**src/rtl/hp_probe_pkg.sv**
```systemverilog
// Shared register map, bit positions and FSM encoding for the HP-35 bus probe.
package hp_probe_pkg;

  localparam logic [7:0] REG_CTRL    = 8'h00;
  localparam logic [7:0] REG_STATUS  = 8'h04;
  localparam logic [7:0] REG_POP     = 8'h08;
  localparam logic [7:0] REG_CH_BASE = 8'h40;

  localparam int unsigned CTRL_ARM    = 0;
  localparam int unsigned CTRL_CONT   = 1;
  localparam int unsigned CTRL_CLEAR  = 2;
  localparam int unsigned CTRL_IRQ_EN = 3;

  localparam int unsigned ST_BUSY  = 4;
  localparam int unsigned ST_OVF   = 5;
  localparam int unsigned ST_SHORT = 6;

  typedef enum logic [1:0] {IDLE, WAIT, CAP} probe_state_e;

  function automatic int unsigned cnt_width(int unsigned depth);
    return $clog2(depth) + 1;
  endfunction

endpackage

```
**src/rtl/hp_probe_fifo.sv**
```systemverilog
// Frame FIFO for the bus probe; head frame is presented combinationally on dout.
module hp_probe_fifo
  import hp_probe_pkg::*;
#(
  parameter int unsigned FW    = 336,
  parameter int unsigned DEPTH = 2
) (
  input  logic                        clk,
  input  logic                        rst_n,
  input  logic                        push,
  input  logic                        pop,
  input  logic                        clr,
  input  logic [FW-1:0]               din,
  output logic [FW-1:0]               dout,
  output logic [cnt_width(DEPTH)-1:0] count,
  output logic                        full,
  output logic                        empty
);

  localparam int unsigned CW = cnt_width(DEPTH);
  localparam int unsigned PW = (DEPTH > 1) ? $clog2(DEPTH) : 1;

  logic [FW-1:0] mem [DEPTH];
  logic [PW-1:0] wr_ptr, rd_ptr;
  logic          do_push, do_pop;

  function automatic logic [PW-1:0] nxt(input logic [PW-1:0] p);
    return (p == PW'(DEPTH - 1)) ? '0 : p + PW'(1);
  endfunction

  assign full    = (count == CW'(DEPTH));
  assign empty   = (count == '0);
  // A pop in the same cycle frees the slot, so a push into a full FIFO still lands.
  assign do_pop  = pop & ~empty;
  assign do_push = push & (~full | do_pop);
  assign dout    = empty ? '0 : mem[rd_ptr];

  always_ff @(posedge clk or negedge rst_n) begin
    if (!rst_n) begin
      wr_ptr <= '0;
      rd_ptr <= '0;
      count  <= '0;
      for (int unsigned i = 0; i < DEPTH; i++) mem[i] <= '0;
    end else if (clr) begin
      wr_ptr <= '0;
      rd_ptr <= '0;
      count  <= '0;
    end else begin
      if (do_push) begin
        mem[wr_ptr] <= din;
        wr_ptr      <= nxt(wr_ptr);
      end
      if (do_pop) rd_ptr <= nxt(rd_ptr);
      case ({do_push, do_pop})
        2'b10:   count <= count + CW'(1);
        2'b01:   count <= count - CW'(1);
        default: count <= count;
      endcase
    end
  end

endmodule

```
**src/rtl/hp_bus_probe.sv**
```systemverilog
// Wishbone-mapped capture engine framing HP-35 serial word buses on sync and phi2.
module hp_bus_probe
  import hp_probe_pkg::*;
#(
  parameter int unsigned NCH       = 6,
  parameter int unsigned WORD_BITS = 56,
  parameter int unsigned DEPTH     = 2
) (
  input  logic           wb_clk_i,
  input  logic           wb_rst_ni,
  input  logic           wbs_cyc_i,
  input  logic           wbs_stb_i,
  input  logic           wbs_we_i,
  input  logic [3:0]     wbs_sel_i,
  input  logic [7:0]     wbs_adr_i,
  input  logic [31:0]    wbs_dat_i,
  output logic           wbs_ack_o,
  output logic [31:0]    wbs_dat_o,
  input  logic           phi2_in,
  input  logic           sync_in,
  input  logic [NCH-1:0] ch_in,
  output logic           irq_o
);

  localparam int unsigned CW = cnt_width(DEPTH);
  localparam int unsigned FW = NCH * WORD_BITS;
  localparam int unsigned BW = $clog2(WORD_BITS);

  probe_state_e                      state;
  logic                              phi2_q, sync_q;
  logic                              bit_stb, sync_fall;
  logic [BW-1:0]                     bit_cnt;
  logic [NCH-1:0][WORD_BITS-1:0]     shreg;
  logic [NCH-1:0][WORD_BITS-1:0]     head;
  logic                              push_pend;
  logic                              continuous, irq_en, ovf, short_err;
  logic [CW-1:0]                     count;
  logic                              full, empty;
  logic [3:0]                        cnt4;

  logic        req, wr, rd;
  logic        ctrl_wr, status_wr, pop_wr, arm, clear;
  logic [31:0] rdata;
  logic [63:0] word64;

  assign bit_stb   = phi2_in & ~phi2_q;
  assign sync_fall = sync_q & ~sync_in;

  assign req       = wbs_cyc_i & wbs_stb_i & ~wbs_ack_o;
  assign wr        = req & wbs_we_i & wbs_sel_i[0];
  assign rd        = req & ~wbs_we_i;
  assign ctrl_wr   = wr & (wbs_adr_i == REG_CTRL);
  assign status_wr = wr & (wbs_adr_i == REG_STATUS);
  assign pop_wr    = wr & (wbs_adr_i == REG_POP);
  assign arm       = ctrl_wr & wbs_dat_i[CTRL_ARM];
  assign clear     = ctrl_wr & wbs_dat_i[CTRL_CLEAR];
  assign cnt4      = 4'(count);

  hp_probe_fifo #(.FW(FW), .DEPTH(DEPTH)) u_fifo (
    .clk   (wb_clk_i),
    .rst_n (wb_rst_ni),
    .push  (push_pend),
    .pop   (pop_wr),
    .clr   (clear),
    .din   (shreg),
    .dout  (head),
    .count (count),
    .full  (full),
    .empty (empty)
  );

  always_comb begin
    rdata  = '0;
    word64 = '0;
    for (int unsigned c = 0; c < NCH; c++)
      if (32'(wbs_adr_i[5:3]) == c) word64[WORD_BITS-1:0] = head[c];
    if (wbs_adr_i == REG_CTRL)
      rdata = 32'({irq_en, 1'b0, continuous, 1'b0});
    else if (wbs_adr_i == REG_STATUS)
      rdata = 32'({short_err, ovf, (state != IDLE), cnt4});
    else if (wbs_adr_i[7:6] == REG_CH_BASE[7:6] && wbs_adr_i[1:0] == 2'b00)
      rdata = wbs_adr_i[2] ? word64[63:32] : word64[31:0];
  end

  always_ff @(posedge wb_clk_i or negedge wb_rst_ni) begin
    if (!wb_rst_ni) begin
      state      <= IDLE;
      phi2_q     <= 1'b0;
      sync_q     <= 1'b0;
      bit_cnt    <= '0;
      shreg      <= '0;
      push_pend  <= 1'b0;
      continuous <= 1'b0;
      irq_en     <= 1'b0;
      ovf        <= 1'b0;
      short_err  <= 1'b0;
      wbs_ack_o  <= 1'b0;
      wbs_dat_o  <= '0;
      irq_o      <= 1'b0;
    end else begin
      phi2_q    <= phi2_in;
      sync_q    <= sync_in;
      push_pend <= 1'b0;
      wbs_ack_o <= req;
      wbs_dat_o <= rd ? rdata : '0;
      irq_o     <= irq_en & (count != '0);

      if (ctrl_wr) begin
        continuous <= wbs_dat_i[CTRL_CONT];
        irq_en     <= wbs_dat_i[CTRL_IRQ_EN];
      end
      if (status_wr) begin
        if (wbs_dat_i[ST_OVF])   ovf       <= 1'b0;
        if (wbs_dat_i[ST_SHORT]) short_err <= 1'b0;
      end
      if (push_pend && full && !pop_wr) ovf <= 1'b1;

      case (state)
        IDLE: if (arm) state <= WAIT;
        WAIT: if (sync_fall) begin
          state   <= CAP;
          bit_cnt <= '0;
        end
        CAP: begin
          // A sync fall mid-word wins over a coincident bit strobe.
          if (sync_fall) begin
            bit_cnt   <= '0;
            short_err <= 1'b1;
          end else if (bit_stb) begin
            for (int unsigned c = 0; c < NCH; c++)
              shreg[c] <= {ch_in[c], shreg[c][WORD_BITS-1:1]};
            if (bit_cnt == BW'(WORD_BITS - 1)) begin
              push_pend <= 1'b1;
              state     <= continuous ? WAIT : IDLE;
            end else begin
              bit_cnt <= bit_cnt + BW'(1);
            end
          end
        end
        default: state <= IDLE;
      endcase

      if (clear) begin
        state     <= IDLE;
        ovf       <= 1'b0;
        short_err <= 1'b0;
        push_pend <= 1'b0;
      end
    end
  end

endmodule

```
**config.mk**
```make
export PLATFORM = asap7
export DESIGN_NAME = hp_bus_probe
export DESIGN_NICKNAME = d
export VERILOG_FILES = /design/src/rtl/hp_probe_pkg.sv /design/src/rtl/hp_probe_fifo.sv /design/src/rtl/hp_bus_probe.sv
export SDC_FILE = /design/constraint.sdc
export NUM_CORES = 2
export LEC_CHECK = 0
export ABC_AREA = 1
export CAP_MARGIN = 40
export CORE_ASPECT_RATIO = 0.5
export CORE_UTILIZATION = 33
export CORNER = BC
export CTS_CLUSTER_SIZE = 12
export DETAILED_ROUTE_END_ITERATION = 8
export DONT_BUFFER_PORTS = 1
export HOLD_SLACK_MARGIN = 2.0
export PLACE_DENSITY = 0.45
export SYNTH_ARGS = -nofsm -noshare
export SYNTH_HDL_FRONTEND = slang
export SYNTH_SLANG_ARGS = --single-unit
export TNS_END_PERCENT = 5
```
**constraint.sdc**
```tcl
# times in ps, capacitances in fF
create_clock -name wb_clk_i -period 560 [get_ports wb_clk_i]
set_input_delay 168 -clock wb_clk_i [delete_from_list [all_inputs] [get_ports wb_clk_i]]
set_output_delay 168 -clock wb_clk_i [all_outputs]
set_load 0.5 [all_outputs]
```
==> summary.txt <==
TritonCTS clock tree: done
Clock power frac: 0.402
Launching point of the worst reg2reg path: wbs_ack_o
Fin crit share: 0.974
Post-route setup slack: 14.3 ps
HP Class: reg2reg
Final min period: 546 ps
Peak supply drop: 0.00452 V
Drt pass-1 iters: 4
Synthesized area: 764 um^2
Cts bufs inserted: 98
Row cnt: 125
Clk Tree Root Cell: BUFx16f
Antenna cells: 0
Worst setup EP type: async pin
Sequential share of power: 0.380
Share of cells above drive strength 1: 0.0794
Setup TNS: 0 ps
First-pass GRT wire length: 26800 um
Synth-to-Final Area Change: 12.6%
Gp weighted congestion: 0.543
# hold bufs at CTS: 0
PD cells: 10300 nW/um^2
Number of warnings issued by yosys: 1
Max Buffers Root-to-Sink: 3
M4 WL: 1010 um
Crit path to: shreg[146]
Syn_area_per_cell: 0.152 um^2
Arrival @ worst endpoint: 649 ps
Sequential-to-total area share from yosys stat: 0.526
M3 routed WL: 8690 um
Final setup vio count: 0
H-tree level count: 3
DIE AREA: 2520 um^2
Post CTS Setup Buffer Count: 0
Setup slack, reg-to-reg: 204 ps
Remaining antenna violation count: 0
Leak Pwr: 0.453 uW
Worst-path maximum fanout: 129
Crit Reg-Reg Endpoint: u_fifo.mem[507]
Fillers: 10900
Via count: 48100
Leading area contributor after synthesis: DFFASRHQNx1
Post-cts repair resize count: 0
Yosys top cell area share: 0.526
Drt initial violations: 1009
PnR Total Power: 8870 uW
Seq cells post-synth: 1061
Max Cap Violations: 0
Startpoint Class: input port
Fmax: 1830 MHz
Yosys cell types: 34
Wl on M2: 8070 um
Top cells by area, synth: DFFASRHQNx1 (53%), OAI21x1 (12%), NAND2x1 (8.6%)
Final HPWL DP: 11400 um
Die Width: 70.1 um
Crit path from: wb_rst_ni
All-layer global routing usage: 0.0851
GRT Residual Overflow: 0
Switching share of power: 0.310
Worst Clk Skew: 9.90 ps
Clock transition at path regs: 10 ps
CP Class: in2async
Routed wire length: 18100 um
# DRC: 0
Worst relative slew slack: -0.671
Cell count after synthesis: 5043
Most frequent cells in the layout: DFFASRHQNx1 (1061), TIEHIx1 (1061), OAI21x1 (791)
Final Hold Fails: 0
Worst reg-to-reg path cell count: 10
Largest net degree at the start of global routing: 243
Async set-or-reset flop fraction in the synthesized netlist: 1.00
Core ar.: 2290 um^2
Worst Path Required: 663 ps
RSZ-0062 raised after global routing: false
Final nets: 6071
Detailed-route wire length per cell: 2.82 um
Starting Density: 0.333
Die Ht: 36.0 um
Clock latency on the worst-skew pair: 86 ps
Worst slew pin tran: 535 ps
Violated checks: max-slew violations
Comb pwr share: 0.218
Vias in the first global route: 43000
Hold_ws: 37.0 ps
IO Pins: 91
Sw Pwr: 2750 uW
Post-synth top flop: DFFASRHQNx1
Final Max Slew Viols: 131
IO buf count: 0
Finished Core Util: 0.375
Outcome: complete, but fails checks
Clock Sinks: 1061
Place WS: 81.1 ps
Int Pwr: 6120 uW
DR vias/cell: 7.53
final cells by class:
type / count / area, um^2 / area share
clock buffer: 101 / 44.1 / 0.0512
clock inverter: 5 / 1.33 / 0.00154
inverter: 487 / 21.4 / 0.0249
multi-input combinational: 3145 / 314 / 0.364
sequential: 1061 / 402 / 0.467
tap: 377 / 11.0 / 0.0128
tie: 1061 / 46.4 / 0.0539
timing repair buffer: 160 / 21.0 / 0.0244
through the flow:
stage               area (um^2)  instances
floorplan                   811       6103
global placement            813       6286
detailed placement          813       6286
CTS                         859       6392
global route                861       6397
finish                      861       6397
power groups by stage:
stage          clock network, uW  registers (uW)  logic (uW)
3_3_place_gp                   0            3420        1930
6_report                    3560            3370        1940
2_1_floorplan                  0            3350        1640
4_1_cts                     3620            3380        1940
3_5_place_dp                   0            3420        1930
5_1_grt                     3720            3400        2060
flip-flops by register name, summed over array words and instances (netlist names):
name / cells
shreg: 336
u_fifo.count: 2
state: 2
u_fifo.rd_ptr: 1
wbs_ack_o: 1
irq_o: 1
phi2_q: 1
u_fifo.mem: 672
bit_cnt: 6
wbs_dat_o: 32
continuous: 1
push_pend: 1
ovf: 1
irq_en: 1
short_err: 1
sync_q: 1
u_fifo.wr_ptr: 1
worst min path at each step:
stage                    start               to  slack (ps)  cells after the start
5_1_grt        u_fifo.mem[166]  u_fifo.mem[166]          38                      1
2_1_floorplan  u_fifo.mem[313]  u_fifo.mem[313]          36                      1
3_5_place_dp   u_fifo.mem[607]  u_fifo.mem[607]          37                      1
3_3_place_gp   u_fifo.mem[575]  u_fifo.mem[575]          37                      1
4_1_cts              wb_rst_ni    wbs_dat_o[17]          32                      0
6_report       u_fifo.mem[558]  u_fifo.mem[558]          37                      1
kinds of logic (layout without fill, tap and decap cells):
family | count (synthesis) | after routing | share of synthesized area
buffers and inverters | 836 | 753 | 0.0643
other | 1 | 1061 | 0.0000572
xor gates and xnor gates | 4 | 4 | 0.000839
and+or+nand+nor | 1487 | 1487 | 0.173
DFF | 1061 | 1061 | 0.526
AOI/OAI and AO/OA | 1654 | 1654 | 0.236
cells in the mapped netlist (9+ instances only):
library cell	number
OA22x2	25
OAI21x1	791
BUFx3	72
AND2x2	39
AO21x1	525
OR2x2	21
BUFx6f	17
DFFASRHQNx1	1061
OAI22x1	46
OR4x1	20
OA221x2	9
INVx1	484
NAND2x1	750
OA21x2	92
AOI21x1	128
AND3x1	37
OR3x1	9
BUFx2	259
NOR2x1	586
NOR3x1	9
AOI22x1	13
NAND3x1	12
routing by layer:
| layer | share of wire | up-vias | global-route usage |
|---|---|---|---|
| M1 | - | 17100 | - |
| M2 | 0.45 | 29100 | 0.224 |
| M3 | 0.48 | 1731 | 0.168 |
| M4 | 0.056 | 217 | 0.0140 |
| M5 | 0.017 | 0 | 0.0107 |
| M6 | 0 | 0 | 0 |
| M7 | 0 | - | 0 |
worst max-delay path, cell delays in order:
cell	delay, ps
BUFx24	32
BUFx24	39
BUFx24	36
BUFx24	48
BUFx24	44
Note: power is estimated with default switching activity, not from simulation.
